===== src/rtl/cdp_arbiter.sv =====
// cdp_arbiter: sticky-request arbiter with fixed-priority or round-robin
// selection. One grant is presented at a time and held until acknowledged;
// at least one idle cycle always separates consecutive grants.
module cdp_arbiter #(
  parameter  int N = 8,
  localparam int W = $clog2(N)
) (
  input  logic         clk,
  input  logic         rst_n,
  input  logic [N-1:0] req,
  input  logic         mode,
  input  logic         ack,
  output logic [W-1:0] out,
  output logic         valid,
  output logic [N-1:0] pend
);

  localparam logic [0:0] ST_IDLE  = 1'b0;
  localparam logic [0:0] ST_GRANT = 1'b1;

  logic [0:0]   state;
  logic [W-1:0] last;
  logic [N-1:0] cand;
  logic [W-1:0] fix_win;
  logic [W-1:0] rr_win;
  logic         rr_found;
  logic [W-1:0] win;
  logic [N-1:0] clr_mask;

  // Winner selection over the merged pending/incoming request set.
  always_comb begin
    cand     = pend | req;
    fix_win  = '0;
    rr_win   = '0;
    rr_found = 1'b0;
    // Ascending scan: the highest set index is the last one written.
    for (int unsigned i = 0; i < N; i++) begin
      if (cand[i]) fix_win = W'(i);
    end
    // Downward search starting just below last, wrapping N-1 after 0 and
    // ending on last itself so a lone requester is still served.
    for (int unsigned k = 1; k <= N; k++) begin
      int unsigned idx;
      idx = (int'(last) + N - k) % N;
      if (!rr_found && cand[idx]) begin
        rr_found = 1'b1;
        rr_win   = W'(idx);
      end
    end
    win = mode ? rr_win : fix_win;
    // Bit of the acknowledged grant is dropped unless re-requested this cycle.
    clr_mask = ({{(N-1){1'b0}}, 1'b1} << out) & ~req;
  end

  // Grant FSM, pending-request register and round-robin pointer.
  always_ff @(posedge clk or negedge rst_n) begin
    if (!rst_n) begin
      state <= ST_IDLE;
      out   <= '0;
      valid <= 1'b0;
      pend  <= '0;
      last  <= '0;
    end else begin
      case (state)
        ST_IDLE: begin
          pend <= cand;
          if (cand != '0) begin
            out   <= win;
            valid <= 1'b1;
            state <= ST_GRANT;
          end else begin
            valid <= 1'b0;
          end
        end
        ST_GRANT: begin
          if (ack) begin
            pend  <= cand & ~clr_mask;
            last  <= out;
            valid <= 1'b0;
            state <= ST_IDLE;
          end else begin
            pend <= cand;
          end
        end
        default: begin
          state <= ST_IDLE;
          valid <= 1'b0;
        end
      endcase
    end
  end

endmodule


===== config.mk =====
export PLATFORM = ihp-sg13g2
export DESIGN_NAME = cdp_arbiter
export DESIGN_NICKNAME = d
export VERILOG_FILES = /design/src/rtl/cdp_arbiter.sv
export SDC_FILE = /design/constraint.sdc
export NUM_CORES = 1
export LEC_CHECK = 0
export BUFFER_PORTS_ARGS = -buffer_cell sg13g2_buf_2
export CORE_ASPECT_RATIO = 1.2
export CORE_UTILIZATION = 54
export DETAILED_ROUTE_END_ITERATION = 8
export HOLD_SLACK_MARGIN = 0.03
export PLACE_DENSITY = 0.86
export SKIP_LAST_GASP = 1
export SLEW_MARGIN = 10
export SYNTH_ARGS = -nofsm -noshare
export SYNTH_HDL_FRONTEND = slang
export SYNTH_SLANG_ARGS = --single-unit
export TNS_END_PERCENT = 100

===== constraint.sdc =====
create_clock -name clk -period 1.46 [get_ports clk]
set_clock_uncertainty 0.05 [all_clocks]
set_input_delay 0.146 -clock clk [delete_from_list [all_inputs] [get_ports clk]]
set_output_delay 0.146 -clock clk [all_outputs]
set_load 0.02 [all_outputs]

===== ihp-sg13g2_excerpts/config.mk =====
# Excerpt of ihp-sg13g2/config.mk
# A value set with ?= is a default, which the design's own settings replace.
export DONT_USE_CELLS += \
sg13g2_lgcp_1 \
sg13g2_sighold \
sg13g2_slgcp_1 \
sg13g2_dfrbp_2
export IO_PLACER_V ?= Metal2
export IO_PLACER_H ?= Metal3
export CORE_MARGIN ?= 17.5
export PLACE_DENSITY ?= 0.65
export MIN_ROUTING_LAYER    ?= Metal2
export MAX_ROUTING_LAYER    ?= Metal5

===== ihp-sg13g2_excerpts/tech.lef =====
# Excerpt of ihp-sg13g2/lef/sg13g2_tech.lef
LAYER Metal2
  TYPE ROUTING ;
  DIRECTION VERTICAL ;
  PITCH 0.48 ;
  WIDTH 0.20 ;
END Metal2
LAYER Metal3
  TYPE ROUTING ;
  DIRECTION HORIZONTAL ;
  PITCH 0.42 ;
  WIDTH 0.20 ;
END Metal3
LAYER Metal4
  TYPE ROUTING ;
  DIRECTION VERTICAL ;
  PITCH 0.48 ;
  WIDTH 0.20 ;
END Metal4
LAYER Metal5
  TYPE ROUTING ;
  DIRECTION HORIZONTAL ;
  PITCH 0.42 ;
  WIDTH 0.20 ;
END Metal5
# Excerpt of ihp-sg13g2/lef/sg13g2_stdcell.lef
SITE CoreSite
  CLASS CORE ;
  SIZE 0.48 BY 3.78 ;
END CoreSite

===== ihp-sg13g2_excerpts/setRC.tcl =====
# Excerpt of ihp-sg13g2/setRC.tcl
# Resistance in kohm and capacitance in pF, per um of wire. Final timing uses extracted values instead.
set_layer_rc -layer Metal2 -resistance 2.53519E-03 -capacitance 1.69121E-04
set_layer_rc -layer Metal3 -resistance 1.54329E-03 -capacitance 1.82832E-04
set_layer_rc -layer Metal4 -resistance 6.31424E-04 -capacitance 1.66454E-04
set_layer_rc -layer Metal5 -resistance 6.84051E-04 -capacitance 8.57431E-05
set_wire_rc -signal -resistance 2.07259E-03 -capacitance 1.73072E-04
set_wire_rc -clock -resistance 2.48603E-03 -capacitance 1.44812E-04

===== ihp-sg13g2_excerpts/cells.lib =====
/* Parts of the Liberty data used for synthesis and timing (excerpt, values as in the source).
   Cells: for some kinds of gate, the type with the most total area after synthesis (run 1). It also
   covers part of the worst setup path after layout (run 1). Some of that path's arcs have their
   delay table, with only the index points near the path's slews and loads. Other cells, attributes
   and tables are omitted. */
/* ihp-sg13g2/lib/sg13g2_stdcell_typ_1p20V_25C.lib */
library (sg13g2_stdcell_typ_1p20V_25C) {
  delay_model : table_lookup;
  capacitive_load_unit (1,pf);
  leakage_power_unit : "1pW";
  time_unit : "1ns";
  voltage_unit : "1V";
  nom_temperature : 25;
  nom_voltage : 1.2;
  operating_conditions (sg13g2_stdcell_typ_1p20V_25C) {
    process : 1;
    temperature : 25;
    voltage : 1.2;
  }
  lu_table_template (TIMING_DELAY_7x7ds1) {
    variable_1 : input_net_transition;
    variable_2 : total_output_net_capacitance;
  }
  cell (sg13g2_buf_1) {
    area : 7.2576;
    pin (X) {
      direction : "output";
      function : "A";
      timing () {
        related_pin : "A";
        timing_sense : positive_unate;
        timing_type : combinational;
        cell_rise (TIMING_DELAY_7x7ds1) {
          index_1 ("0.0186, 0.0966, 0.174");
          index_2 ("0.001, 0.0234, 0.039");
          values ( \
            "0.0497009, 0.115315, 0.158891", \
            "0.0829743, 0.149228, 0.192875", \
            "0.103788, 0.170779, 0.214343" \
          );
        }
      }
    }
    pin (A) {
      direction : "input";
      capacitance : 0.00226339;
    }
  }
  cell (sg13g2_dfrbpq_1) {
    area : 48.9888;
    cell_leakage_power : 510.516;
    pin (Q) {
      direction : "output";
      function : "IQ";
    }
    pin (CLK) {
      direction : "input";
      capacitance : 0.00276968;
    }
    pin (D) {
      direction : "input";
      capacitance : 0.00141962;
    }
    pin (RESET_B) {
      direction : "input";
      capacitance : 0.00508666;
    }
    ff (IQ,IQN) {
      clear : "RESET_B'";
      clocked_on : "CLK";
      next_state : "D";
    }
  }
  cell (sg13g2_mux4_1) {
    area : 38.1024;
    cell_leakage_power : 464.975;
    pin (X) {
      direction : "output";
      function : "(A0*(!S0*!S1))+(A1*(S0*!S1))+(A2*(!S0*S1))+(A3*(S0*S1))";
    }
    pin (A0) {
      direction : "input";
      capacitance : 0.0027824;
    }
    pin (A1) {
      direction : "input";
      capacitance : 0.00275974;
    }
    pin (A2) {
      direction : "input";
      capacitance : 0.00278105;
    }
    pin (A3) {
      direction : "input";
      capacitance : 0.00284281;
    }
    pin (S0) {
      direction : "input";
      capacitance : 0.00824878;
    }
    pin (S1) {
      direction : "input";
      capacitance : 0.00501805;
    }
  }
  cell (sg13g2_nand2_1) {
    area : 7.2576;
    pin (Y) {
      direction : "output";
      function : "!(A*B)";
      timing () {
        related_pin : "B";
        timing_sense : negative_unate;
        timing_type : combinational;
        cell_fall (TIMING_DELAY_7x7ds1) {
          index_1 ("0.0966, 0.174");
          index_2 ("0.001, 0.0234");
          values ( \
            "0.0596944, 0.16506", \
            "0.0739712, 0.196359" \
          );
        }
      }
    }
    pin (A) {
      direction : "input";
      capacitance : 0.00288593;
    }
    pin (B) {
      direction : "input";
      capacitance : 0.00297812;
    }
  }
  cell (sg13g2_nor4_2) {
    area : 21.7728;
    pin (Y) {
      direction : "output";
      function : "!(A+B+C+D)";
      timing () {
        related_pin : "D";
        timing_sense : negative_unate;
        timing_type : combinational;
        cell_rise (TIMING_DELAY_7x7ds1) {
          index_1 ("0.0966, 0.174, 0.3294");
          index_2 ("0.001, 0.0468, 0.078");
          values ( \
            "0.0865372, 0.365531, 0.550956", \
            "0.10441, 0.392836, 0.578081", \
            "0.129409, 0.45039, 0.636735" \
          );
        }
      }
    }
    pin (A) {
      direction : "input";
      capacitance : 0.00575888;
    }
    pin (B) {
      direction : "input";
      capacitance : 0.00571716;
    }
    pin (C) {
      direction : "input";
      capacitance : 0.00567206;
    }
    pin (D) {
      direction : "input";
      capacitance : 0.00553397;
    }
  }
  cell (sg13g2_o21ai_1) {
    area : 9.072;
    cell_leakage_power : 126.64;
    pin (Y) {
      direction : "output";
      function : "!((A1+A2)*B1)";
      timing () {
        related_pin : "A2";
        timing_sense : negative_unate;
        timing_type : combinational;
        cell_rise (TIMING_DELAY_7x7ds1) {
          index_1 ("0.0966, 0.174, 0.3294");
          index_2 ("0.001, 0.0234");
          values ( \
            "0.0878974, 0.251992", \
            "0.108542, 0.286795", \
            "0.138326, 0.351492" \
          );
        }
      }
    }
    pin (A1) {
      direction : "input";
      capacitance : 0.00337155;
    }
    pin (A2) {
      direction : "input";
      capacitance : 0.0033406;
    }
    pin (B1) {
      direction : "input";
      capacitance : 0.00320963;
    }
  }
}

Word-level counts from Yosys, hierarchy flattened

Index checks and enable logic that the tools add are counted.

Add/sub/neg operators: 9
$lt $le $gt $ge: 8
Equality and inequality tests: 1
Shifts and indexed selects: 1
Multiplexer cells: 46
Bitwise operators: 6
Reduce and logical (&&, ||, !) cells: 17

Operator list:

| kind                                                                  | count |
|---|---|
| 3-bit two-way mux                                                     | 13 |
| 3-bit by 4-bit < comparator with 1-bit output (second input constant) | 8 |
| 1-bit binary-select mux with 3-bit select                             | 8 |
| 1-bit two-way mux                                                     | 19 |
| 8-bit bitwise AND                                                     | 2 |
| 8-bit NOT                                                             | 2 |
| 8-bit one-hot mux with 2 select lines                                 | 1 |
| 3-bit subtractor (second input constant)                              | 4 |
| 8-bit two-way mux                                                     | 1 |
| 8-bit OR                                                              | 1 |
| 8-bit nonzero test                                                    | 1 |
| 1-bit by 3-bit left shift with 8-bit output (first input constant)    | 1 |
| 1-bit logical AND                                                     | 7 |
| 1-bit logical NOT                                                     | 7 |
| 3-bit by 1-bit subtractor with 3-bit output (second input constant)   | 2 |
| 3-bit by 2-bit subtractor with 3-bit output (second input constant)   | 2 |
| 2-bit two-way mux                                                     | 2 |
| 1-bit one-hot mux with 2 select lines                                 | 2 |
| 2-bit AND reduction                                                   | 2 |
| 3-bit by 1-bit adder with 3-bit output (second input constant)        | 1 |
| 2-bit inequality test (second input constant)                         | 1 |
| 1-bit NOT                                                             | 1 |

Flip-flop bits (word level): 16
Input port bits: 12
Output and inout port bits: 12
Logic and storage cells: 93

Depth between registers and ports, before layout

Gate-level depths: netlist (run 1).

Word-level depth: 27
Depth in mapped cells: 9
Mapped depth without buffers: 8

Worst setup path before layout (run 1)

Ideal clock, no wire load.

Path type: flip-flop to flip-flop
Start: register pend[7]
End: register out[2]
Library setup time: 0.121 ns
Data arrival time: 1.443 ns
Required time: 1.289 ns
Path slack: -0.155 ns
Stages on the path, launching flop included: 10
Path buffers: 1
Clock period less this slack: 1.615 ns
Cell sequence: dfrbpq_1 or2_1 buf_4 mux2_1 mux4_1 or4_1 or4_1 nand3_1 a221oi_1 nor2_1

Longest elaborated chain between the ends: 26
Elaborated cells on any way between the ends: 50
Classes of those cells: mux (33); bitwise (1); reduce/logical (16)

RTL lines:

| element                                   | RTL line | text |
|---|---|---|
| start, declared                           | 15       | `output logic [N-1:0] pend` |
| start signal, assigned                    | 66       | `pend <= cand;` |
| start signal, assigned                    | 77       | `pend <= cand & ~clr_mask;` |
| start signal, assigned                    | 82       | `pend <= cand;` |
| 8-bit OR *                                | 32       | `cand = pend \| req;` |
| 1-bit binary-select mux with 3-bit select | 45       | `if (!rr_found && cand[idx]) begin` |
| 1-bit two-way mux (implied by the code)   | 45       |  |
| 1-bit two-way mux                         | 45       |  |
| 1-bit logical NOT                         | 45       |  |
| 1-bit logical AND                         | 45       |  |
| 1-bit two-way mux                         | 45       |  |
| 1-bit logical NOT                         | 45       |  |
| [... 10 more ...]                         | --       |  |
| 1-bit two-way mux                         | 45       |  |
| 1-bit logical NOT                         | 45       |  |
| 1-bit logical AND                         | 45       |  |
| 1-bit two-way mux                         | 45       |  |
| 1-bit logical NOT                         | 45       |  |
| 1-bit logical AND                         | 45       |  |
| 3-bit two-way mux                         | 45       |  |
| 3-bit two-way mux                         | 50       | `win = mode ? rr_win : fix_win;` |
| end signal, assigned                      | 68       | `out <= win;` |
| end, declared                             | 13       | `output logic [W-1:0] out,` |

Every way passes the cells marked *; elsewhere a longest branch is shown, timed or not. The select of a mux whose other input is x is not followed.
A chain may end at the register's enable or synchronous reset.

Final worst setup path (run 1)

Start: register pend[2]
End: register out[0]

Same word-level chain as after synthesis.

Cells and area after synthesis (run 1), for the excerpt's cell types

Instances and area:

| cell type                     | count | total area (um^2) |
|---|---|---|
| dfrbpq_1                      | 16    | 783.8 |
| mux4_1                        | 8     | 304.8 |
| o21ai_1                       | 29    | 263.1 |
| nand2_1                       | 21    | 152.4 |
| buf_1                         | 2     | 14.5 |
| types not in the excerpt (26) | 140   | 1523.9 |
| all cells                     | 216   | 3042.5 |

Cell delays on the worst setup path of the routed design (run 1)

Loads are pin plus wire capacitance. Wire resistance can move a delay away from a plain table lookup.

Path type: flip-flop to flip-flop
Launch clock arrival: 0.1893 ns

Arcs:

| cell type | timing arc | edge in and out | wire delay to the input (ns) | input slew (ns) | output load (pF) | arc delay (ns) |
|---|---|---|---|---|---|---|
| dfrbpq_1  | CLK to Q   | rise to fall    | 0.0000                       | 0.0384          | 0.0070           | 0.1784 |
| buf_1     | A to X     | fall to fall    | 0.0000                       | 0.0305          | 0.0170           | 0.0972 |
| nor2_2    | A to Y     | fall to rise    | 0.0002                       | 0.0610          | 0.0248           | 0.1268 |
| buf_1     | A to X     | rise to rise    | 0.0007                       | 0.1176          | 0.0081           | 0.1095 |
| buf_1     | A to X     | rise to rise    | 0.0001                       | 0.0443          | 0.0246           | 0.1298 |
| nand3_1   | C to Y     | rise to fall    | 0.0002                       | 0.1065          | 0.0118           | 0.1533 |
| nor4_2    | D to Y     | fall to rise    | 0.0002                       | 0.1369          | 0.0071           | 0.1338 |
| nor2_1    | B to Y     | rise to fall    | 0.0000                       | 0.1317          | 0.0155           | 0.1045 |
| buf_1     | A to X     | fall to fall    | 0.0002                       | 0.0806          | 0.0315           | 0.1527 |
| o21ai_1   | A2 to Y    | fall to rise    | 0.0006                       | 0.1034          | 0.0120           | 0.1708 |
| nand2_1   | B to Y     | rise to fall    | 0.0002                       | 0.1569          | 0.0034           | 0.0836 |

Data arrival time: 1.6323 ns
Required time: 1.4828 ns
Path slack: -0.1495 ns

==> results of run 1 <==
==> layout make-up <==
cell class              count  area, sq um  area share (%)
inverters                   2         25.4           0.627
repair buffers            123         1050            25.8
clock buffers               7         87.1            2.15
multi-input cells         184         2100            51.8
flip-flops and latches     16          797            19.7
==> worst max-delay path, delay by kind of cell (launching register included) <==
family	cells	cell delay, ps
AND/OR/NAND/NOR	5	590
buffers and inverters	4	490
flip-flops	1	180
AO/OA/AOI/OAI	1	170
==> timing repair <==
| item | 4_1_cts | 5_1_grt |
|---|---|---|
| setup endpoints to repair | 3 | 3 |
| hold endpoints to repair | 0 | 0 |
| gates resized for setup | 17 | 17 |
| pin swaps | 10 | 10 |
| setup buffers | 9 | 12 |
==> power breakdown <==
part	internal (mW)	switching (mW)
registers	0.736	0.138
clock network	0.141	0.119
logic	0.811	0.889
total	1.69	1.15
==> worst max-delay path by stage <==
stage / startpoint / end / slack [ps]
6_report: pend[2]$_DFF_PN0_ / out[0]$_DFFE_PN0P_ / -150
3_3_place_gp: last[0]$_DFFE_PN0P_ / out[1]$_DFFE_PN0P_ / -80
4_1_cts: last[1]$_DFFE_PN0P_ / out[2]$_DFFE_PN0P_ / -70
2_1_floorplan: pend[6]$_DFF_PN0_ / out[2]$_DFFE_PN0P_ / -20
3_5_place_dp: last[0]$_DFFE_PN0P_ / out[1]$_DFFE_PN0P_ / -130
5_1_grt: pend[2]$_DFF_PN0_ / out[2]$_DFFE_PN0P_ / -220
==> sequential cells by signal, indices dropped and copies added, names as in the netlist <==
| register | cells |
|---|---|
| state | 1 |
| pend | 8 |
| out | 3 |
| last | 3 |
| valid | 1 |
==> per-stage QoR <==
stage | cell area, sq um | std cells | utilization, %
6_report | 4050 | 332 | 74.9
5_1_grt | 4050 | 332 | 74.9
4_1_cts | 3870 | 323 | 71.5
3_5_place_dp | 3630 | 307 | 67.1
3_3_place_gp | 3630 | 307 | 67.1
2_1_floorplan | 3060 | 216 | -
==> kinds of logic (layout without fill, tap and decap cells) <==
family,after synthesis,in the layout,synth area share [%]
simple gates,114,114,33.2
compound gates,53,53,17.1
mux,16,16,14.9
flops,16,16,25.8
buf+inv,16,132,8.53
xor+xnor,1,1,0.477
==> metal layers <==
metal | vias up | global-route usage [%]
Metal5 | - | 0
Metal1 | 1044 | -
Metal4 | 8 | 3.07
Metal3 | 331 | 13.9
Metal2 | 1156 | 31.6
==> cell usage in the layout (no fill, tap or decap), types with 2 or more instances in the layout <==
master,Yosys,final
buf_2,0,30
or2_2,2,3
dfrbpq_1,16,9
dfrbpq_2,0,7
nand2b_1,14,14
nor2_2,2,3
nand4_1,3,3
a22oi_1,6,6
nor2b_1,5,3
nor3_2,0,4
buf_1,2,89
mux2_1,6,6
nand3_1,16,16
and2_1,3,2
nor3_1,10,6
mux2_2,2,2
mux4_1,8,8
a21oi_1,12,9
nand2_2,0,2
a221oi_1,4,4
nor2b_2,0,2
or4_1,3,3
nand3b_1,2,2
nor4_2,0,3
nor2_1,20,19
a21o_1,2,2
a21oi_2,0,3
o21ai_1,29,29
nand2_1,21,19
buf_4,6,5
or2_1,8,7
buf_8,6,6
==> out/metrics.cfg, run 1 <==
[detailed_routing]
wl_metal3_mm = 3.90
vias_per_cell = 7.65
drt_iter0_drc = 354
drtPass1Iterations = 5
totalWireLength_mm = 10.9
final_antenna_net_count = 0
vias = 2539
drc = 0
drt-metal2-wl_mm = 4.59
metal4_length_mm = 2.42
wire_per_inst_um = 32.9
dr.max_layer_used = Metal5

[synth]
seq_area_frac_synth_pct = 25.8
yosysTopAreaCell = dfrbpq_1
avgSynthCellArea_sq_um = 14.1
netlist_area_sq_um = 3040
yosysWarnings = 1
ys_top_cells_by_count = 29 x o21ai_1, 21 x nand2_1, 20 x nor2_1
synth.net_count = 228
ys_types = 31
synth_most_common_cell = o21ai_1
synth_ff_type = dfrbpq_1
synthesis.instances = 216
synth_seq_cells = 16
yosysTopAreaCellShare_pct = 25.8
ys_top_cells_by_area = dfrbpq_1 26%, mux4_1 10%, o21ai_1 8.6%, nand2_1 5.0%, nand3_1 4.8%

[floorplanning]
fp-row-count = 21
start_util_pct = 56.2
die_w_um = 104
tap-cell-count = 0
dieHeight_um = 117
core-area_sq_um = 5410
io_pins = 24
fp.dieArea_sq_um = 12100

[cells_and_area]
diodes = 0
fin_nets = 344
filler_cell_count = 207
area.growth.synth_to_final_pct = 33.2
drive_gt1_share_pct = 22.0

[worst_setup_path]
crit_slowest_cell = dfrbpq_1
cp_slowest_stage_delay_ps = 180
path_common_cell = buf_1
rr_endpoint = out[0]$_DFFE_PN0P_
r2r-start = pend[2]$_DFF_PN0_
rr_worst_depth = 10
worstPathArrival_ps = 1630
crit_fanout = 6
critPathKind = flop to flop
worstPathRequired_ps = 1480
start_kind = flop
end_kind = flop
cp_cell_sequence = buf_1 > nor2_2 > buf_1 > buf_1 > nand3_1 > nor4_2 > nor2_1 > buf_1 > o21ai_1 > nand2_1
r2r_slack_ps = -150

[timing]
drv_slew = 0
fin_ws_ps = -150
rsz0062_at_grt = yes
min_period_ps = 1610
tightest_slew_ps = 291
setup-tns-final_ps = -391
finalHoldViolations = 0
fmax_mhz = 621
max_slew_margin_pct = 88.4
drv_fanout = 0
fin_crit_sh_pct = 110
hold_ws_ps = 111
setup_violations = 3

[flow_run]
drv_cap = 0

[cts]
h-tree-depth = 2
cts_tree = done
clk_latency_ps = 190
cts-buffers-inserted = 5
clock_sinks = 16
cts.clk_slew.worst_paths_ps = 40
ctsHoldBuffers = 0
clock-root-buffer = buf_4
clockBufferDepth = 2

[hold_path]
hold_start = req[3]
min-delay-path-class = input pin to flop
min_to = pend[3]$_DFF_PN0_
holdPathStages = 2

[pwr]
power.density_nw_per_um2 = 699
power_mw = 2.83
peakVddDrop_uv = 6860
leakagePower_nw = 121

[grt]
grt_pass1_vias = 2249
grt_max_degree = 9
antenna_found_initial = 0
grt_pass1_wl_mm = 15.1
overflow = 0
grt_usage_pct = 11.5

[place]
place.gp.congestion = 0.510
place_ws_ps = -128
port_buffers = 23
hpwl_mm = 6.49

[run_status]
status = finished, violations left
violations = negative setup slack

Power figures use the tool's default switching activity.
==> run 2: changes to the inputs <==
--- a/config.mk
+++ b/config.mk
@@ -6,7 +6,7 @@
 export NUM_CORES = 1
 export LEC_CHECK = 0
 export BUFFER_PORTS_ARGS = -buffer_cell sg13g2_buf_2
-export CORE_ASPECT_RATIO = 1.2
+export CORE_ASPECT_RATIO = 1.25
 export CORE_UTILIZATION = 54
 export DETAILED_ROUTE_END_ITERATION = 8
 export HOLD_SLACK_MARGIN = 0.03
==> out/metrics.cfg, run 2 (same netlist as run 1, synthesis figures left out) <==
[run_status]
status = finished, violations left  ; unchanged
violations = negative setup slack  ; unchanged

[cells_and_area]
largest_reg_flops = 8  ; unchanged
diodes = 0  ; unchanged
final_core_util_pct = 76.0  ; was 74.9%
drive_gt1_share_pct = 21.5  ; was 22.0%
final_area_sq_um = 4020  ; was 4050 sq um
filler_cell_count = 191  ; was 207
area.growth.synth_to_final_pct = 32.3  ; was 33.2%
fin_nets = 341  ; was 344
finalNonFillerCells = 330  ; was 332
final_cell_mix = 84 x buf_1, 32 x buf_2, 29 x o21ai_1, 21 x nand2_1, 18 x nor2_1  ; was 89 x buf_1, 30 x buf_2, 29 x o21ai_1, 19 x nand2_1, 19 x nor2_1
mostFrequentLayoutCell = buf_1  ; unchanged
largestRegisters = pend x8, last x3, out x3  ; unchanged
regMostFlops = pend  ; unchanged

[cts]
clock-root-buffer = buf_4  ; unchanged
h-tree-depth = 2  ; unchanged
clockBufferDepth = 2  ; unchanged
cts-buffers-inserted = 5  ; unchanged
cts.clk_slew.worst_paths_ps = 40  ; about the same
clock_sinks = 16  ; unchanged
cts_tree = done  ; unchanged
clk_latency_ps = 190  ; about the same

[worst_setup_path]
crit_fanout = 4  ; was 6
end_kind = flop  ; unchanged
r2r-start = last[0]$_DFFE_PN0P_  ; was pend[2]$_DFF_PN0_
rr_endpoint = out[1]$_DFFE_PN0P_  ; was out[0]$_DFFE_PN0P_
worstPathArrival_ps = 1660  ; was 1630 ps
worstPathRequired_ps = 1480  ; about the same
r2r_slack_ps = -180  ; was -150 ps
critPathKind = flop to flop  ; unchanged
start_kind = flop  ; unchanged
rr_worst_depth = 9  ; was 10

[grt]
grt_pass1_wl_mm = 15.5  ; was 15.1 mm
grt_pass1_vias = 2237  ; was 2,249
overflow = 0  ; unchanged
grt_usage_pct = 11.9  ; was 11.5%
antenna_found_initial = 0  ; unchanged
grt_max_degree = 9  ; unchanged

[detailed_routing]
drt_iter0_drc = 344  ; was 354
final_antenna_net_count = 0  ; unchanged
dr.max_layer_used = Metal5  ; unchanged
vias_per_cell = 7.57  ; was 7.65
drc = 0  ; unchanged
vias = 2499  ; was 2,539
wl_metal3_mm = 4.13  ; was 3.90 mm
totalWireLength_mm = 10.9  ; about the same
drtPass1Iterations = 4  ; was 5
metal4_length_mm = 2.28  ; was 2.42 mm
drt-metal2-wl_mm = 4.44  ; was 4.59 mm
wire_per_inst_um = 33.0  ; was 32.9 um

[place]
hpwl_mm = 6.68  ; was 6.49 mm
place_area_sq_um = 3640  ; was 3630 sq um
place.gp.congestion = 0.498  ; was 0.510
port_buffers = 23  ; unchanged
place_inst = 306  ; was 307
place_ws_ps = -143  ; was -128 ps

[flow_run]
drv_cap = 0  ; unchanged

[floorplanning]
io_pins = 24  ; unchanged
fp.dieArea_sq_um = 12100  ; about the same
dieHeight_um = 119  ; was 117 um
tap-cell-count = 0  ; unchanged
die_w_um = 102  ; was 104 um
fp-row-count = 21  ; unchanged
start_util_pct = 57.5  ; was 56.2%
core-area_sq_um = 5300  ; was 5410 sq um

[timing]
fin_crit_sh_pct = 112  ; was 110%
drv_slew = 0  ; unchanged
rsz0062_at_grt = yes  ; unchanged
fin_ws_ps = -180  ; was -150 ps
max_slew_margin_pct = 89.9  ; was 88.4%
hold_ws_ps = 96.6  ; was 111 ps
setup_violations = 3  ; unchanged
tightest_slew_ps = 254  ; was 291 ps
finalHoldViolations = 0  ; unchanged
min_period_ps = 1640  ; was 1610 ps
fmax_mhz = 610  ; was 621 MHz
drv_fanout = 0  ; unchanged

[pwr]
leakagePower_nw = 117  ; was 121 nW
peakVddDrop_uv = 7520  ; was 6860 uV
power.density_nw_per_um2 = 721  ; was 699 nW/um^2

[hold_path]
min-delay-path-class = input pin to asynchronous set/reset pin  ; was input pin to flop

[run 2: cell count changes in the layout (fill, tap and decap cells not counted), sizes merged]
cell / delta
buf: -2
[run 2: what timing repair did]
action	CTS	global route
gates cloned	0	0
endpoints found under the setup margin	3	3
resized for setup	17	11
setup buffers	13	5
hold buffers	0	0
pin swaps	5	9
[run 2: area by class of cell]
| class | count | area, sq um | area share [%] |
|---|---|---|---|
| Inverter | 2 | 25.4 | 0.631 |
| Sequential cell | 16 | 797 | 19.8 |
| Timing Repair Buffer | 120 | 1040 | 25.9 |
| Clock buffer | 8 | 94.3 | 2.34 |
| Multi-Input combinational cell | 184 | 2060 | 51.3 |
[run 2: worst max path at each step]
| stage | startpoint | slack [ps] | end | cells after the start |
|---|---|---|---|---|
| floorplan | pend[6]$_DFF_PN0_ | -20 | out[2]$_DFFE_PN0P_ | 9 |
| global placement | last[1]$_DFFE_PN0P_ | -60 | out[2]$_DFFE_PN0P_ | 9 |
| detailed placement | last[1]$_DFFE_PN0P_ | -140 | out[2]$_DFFE_PN0P_ | 9 |
| CTS | last[1]$_DFFE_PN0P_ | -70 | out[1]$_DFFE_PN0P_ | 9 |
| global route | last[0]$_DFFE_PN0P_ | -220 | out[1]$_DFFE_PN0P_ | 10 |
| finish | last[0]$_DFFE_PN0P_ | -180 | out[1]$_DFFE_PN0P_ | 9 |
[run 2: metrics by stage]
step / TNS [ps] / total power [mW]
2_1_floorplan: -31.6 / 1.93
3_3_place_gp: -126 / 2.19
5_1_grt: -617 / 3.00
3_5_place_dp: -393 / 2.23
4_1_cts: -177 / 2.67
6_report: -521 / 2.90
[run 2: where the power goes]
group | switching (mW) | internal [mW]
Combinational | 0.894 | 0.867
Sequential | 0.137 | 0.735
Clock | 0.121 | 0.149
Total | 1.15 | 1.75
[run 2: per-layer routing]
layer,up-vias,track usage (%)
Metal1,1034,-
Metal3,330,14.2
Metal2,1123,33.1
Metal4,12,3.78
Metal5,-,0
[run 2: worst max-delay path: stages, from the launching register on]
cell	delay (ps)
dfrbpq_2	240
buf_8	100
and2_2	150
nand3_1	180
and4_1	140
or4_1	210
or4_1	230
a21oi_1	110
nor3_1	70
nor2_1	50
==> run 3: changes to the inputs <==
--- a/config.mk
+++ b/config.mk
@@ -5,12 +5,13 @@
 export SDC_FILE = /design/constraint.sdc
 export NUM_CORES = 1
 export LEC_CHECK = 0
-export BUFFER_PORTS_ARGS = -buffer_cell sg13g2_buf_2
 export CORE_ASPECT_RATIO = 1.25
-export CORE_UTILIZATION = 54
+export CORE_UTILIZATION = 56
 export DETAILED_ROUTE_END_ITERATION = 8
+export DONT_BUFFER_PORTS = 1
 export HOLD_SLACK_MARGIN = 0.03
-export PLACE_DENSITY = 0.86
+export PLACE_DENSITY = 0.83
+export SKIP_CTS_REPAIR_TIMING = 1
 export SKIP_LAST_GASP = 1
 export SLEW_MARGIN = 10
 export SYNTH_ARGS = -nofsm -noshare
==> out/metrics.cfg, run 3 (same netlist as run 1, synthesis figures left out) <==
[run_status]
status = finished, violations left  ; unchanged
violations = max-fanout violations, negative setup slack  ; was negative setup slack

[floorplanning]
dieHeight_um = 117  ; was 119 um
fp-row-count = 21  ; unchanged
fp.dieArea_sq_um = 11900  ; was 12,100 sq um
start_util_pct = 58.7  ; was 57.5%
io_pins = 24  ; unchanged
die_w_um = 101  ; was 102 um
core-area_sq_um = 5180  ; was 5300 sq um
tap-cell-count = 0  ; unchanged

[worst_setup_path]
critPathKind = flop to flop  ; unchanged
r2r_slack_ps = -150  ; was -180 ps
end_kind = flop  ; unchanged
rr_endpoint = out[2]$_DFFE_PN0P_  ; was out[1]$_DFFE_PN0P_
rr_worst_depth = 9  ; unchanged
r2r-start = pend[6]$_DFF_PN0_  ; was last[0]$_DFFE_PN0P_
worstPathRequired_ps = 1480  ; about the same
worstPathArrival_ps = 1640  ; was 1660 ps
start_kind = flop  ; unchanged
crit_fanout = 4  ; unchanged

[detailed_routing]
drc = 0  ; unchanged
totalWireLength_mm = 9.91  ; was 10.9 mm
final_antenna_net_count = 0  ; unchanged
drt_iter0_drc = 224  ; was 344
wire_per_inst_um = 32.8  ; was 33.0 um
vias_per_cell = 7.70  ; was 7.57
vias = 2325  ; was 2,499
drtPass1Iterations = 5  ; was 4

[cts]
cts-buffers-inserted = 5  ; unchanged
clockBufferDepth = 2  ; unchanged
clock_sinks = 16  ; unchanged
h-tree-depth = 2  ; unchanged
clk_latency_ps = 200  ; was 190 ps
cts.clk_slew.worst_paths_ps = 50  ; was 40 ps
clock-root-buffer = buf_4  ; unchanged
cts_tree = done  ; unchanged

[timing]
tightest_slew_ps = 501  ; was 254 ps
drv_slew = 0  ; unchanged
setup_violations = 3  ; unchanged
hold_ws_ps = 35.1  ; was 96.6 ps
fin_ws_ps = -153  ; was -180 ps
drv_fanout = 1  ; was 0
rsz0062_at_grt = yes  ; unchanged
fmax_mhz = 620  ; was 610 MHz
fin_crit_sh_pct = 110  ; was 112%
min_period_ps = 1610  ; was 1640 ps
finalHoldViolations = 0  ; unchanged
max_slew_margin_pct = 80.0  ; was 89.9%

[cells_and_area]
seq_area_sq_um = 800  ; was 797 sq um
largest_reg_flops = 8  ; unchanged
final_core_util_pct = 73.1  ; was 76.0%
final_cell_mix = 71 x buf_1, 29 x o21ai_1, 21 x nand2_1, 17 x nor2_1, 16 x nand3_1  ; was 84 x buf_1, 32 x buf_2, 29 x o21ai_1, 21 x nand2_1, 18 x nor2_1
fin_nets = 314  ; was 341
largestRegisters = pend x8, last x3, out x3  ; unchanged
diodes = 0  ; unchanged
area.growth.synth_to_final_pct = 24.6  ; was 32.3%
filler_cell_count = 219  ; was 191
multi_input_area_sq_um = 2060  ; about the same
regMostFlops = pend  ; unchanged
drive_gt1_share_pct = 15.9  ; was 21.5%
mostFrequentLayoutCell = buf_1  ; unchanged

[hold_path]
min_to = state$_DFF_PN0_
min-delay-path-class = input pin to flop  ; was input pin to asynchronous set/reset pin
hold_start = ack
holdPathStages = 2

[grt]
grt_pass1_wl_mm = 12.1  ; was 15.5 mm
grt_pass1_vias = 1863  ; was 2,237
grt_usage_pct = 9.26  ; was 11.9%
grt_max_degree = 17  ; was 9
overflow = 0  ; unchanged
antenna_found_initial = 0  ; unchanged

[place]
place.gp.congestion = 0.516  ; was 0.498
hpwl_mm = 5.97  ; was 6.68 mm
port_buffers = 0  ; was 23

[pwr]
peakVddDrop_uv = 5610  ; was 7520 uV
leakagePower_nw = 117  ; about the same
power.density_nw_per_um2 = 710  ; was 721 nW/um^2

[flow_run]
drv_cap = 0  ; unchanged

-- run 3: changes by cell type in the layout (fill, tap and decap cells not counted), moves of 2 or more --
cell / previous run / this run
dlygate4sd3_1: 0 / 9
buf_8: 7 / 2
buf_1: 84 / 71
buf_4: 5 / 7
buf_2: 32 / 11
dfrbpq_1: 9 / 7
dfrbpq_2: 7 / 9
inv_4: 0 / 2
-- run 3: critical path, stage by stage, from the launching register on --
cell and delay, ps:
dfrbpq_2 190, or2_1 160, buf_1 130, a22oi_1 150
nand3_1 170, or4_1 220, or4_1 230, nand3_1 50
a221oi_1 80, nor2_1 60
-- run 3: cell type report --
| type | instances | share of cell area, % |
|---|---|---|
| clock buffer | 7 | 2.30 |
| timing repair buffer | 93 | 21.7 |
| multi-input combinational | 184 | 54.3 |
| inverter | 2 | 0.574 |
| sequential | 16 | 21.1 |
-- run 3: routing by layer --
layer | global-route usage (%) | vias to the layer above | routed length [um]
Metal4 | 1.45 | 4 | 2060
Metal1 | - | 984 | -
Metal3 | 12.0 | 271 | 3780
Metal2 | 25.9 | 1066 | 4060
Metal5 | 0 | - | 15
-- run 3: per-stage QoR --
stage	setup TNS, ps	instance area [sq um]	power, mW	worst slack, ps	std cells
2_1_floorplan	-31.6	3060	1.93	-22.8	216
3_3_place_gp	-173	3290	2.09	-75.3	267
3_5_place_dp	-217	3290	2.12	-89.2	267
4_1_cts	-335	3380	2.40	-128	274
5_1_grt	-677	3790	2.80	-240	302
6_report	-421	3790	2.69	-153	302
-- run 3: where the power goes --
group	switching [mW]	internal (mW)
registers	0.168	0.736
logic	0.767	0.737
clock network	0.142	0.142
total	1.08	1.61
-- run 3: worst max-delay path by stage --
stage	start	endpoint	slack [ps]	cells after the start
after floorplan	pend[6]$_DFF_PN0_	out[2]$_DFFE_PN0P_	-20	9
after global placement	last[1]$_DFFE_PN0P_	out[2]$_DFFE_PN0P_	-80	9
after detailed placement	last[1]$_DFFE_PN0P_	out[2]$_DFFE_PN0P_	-90	9
after CTS	last[1]$_DFFE_PN0P_	out[2]$_DFFE_PN0P_	-130	9
after global routing	pend[5]$_DFF_PN0_	out[2]$_DFFE_PN0P_	-240	9
final	pend[6]$_DFF_PN0_	out[2]$_DFFE_PN0P_	-150	9
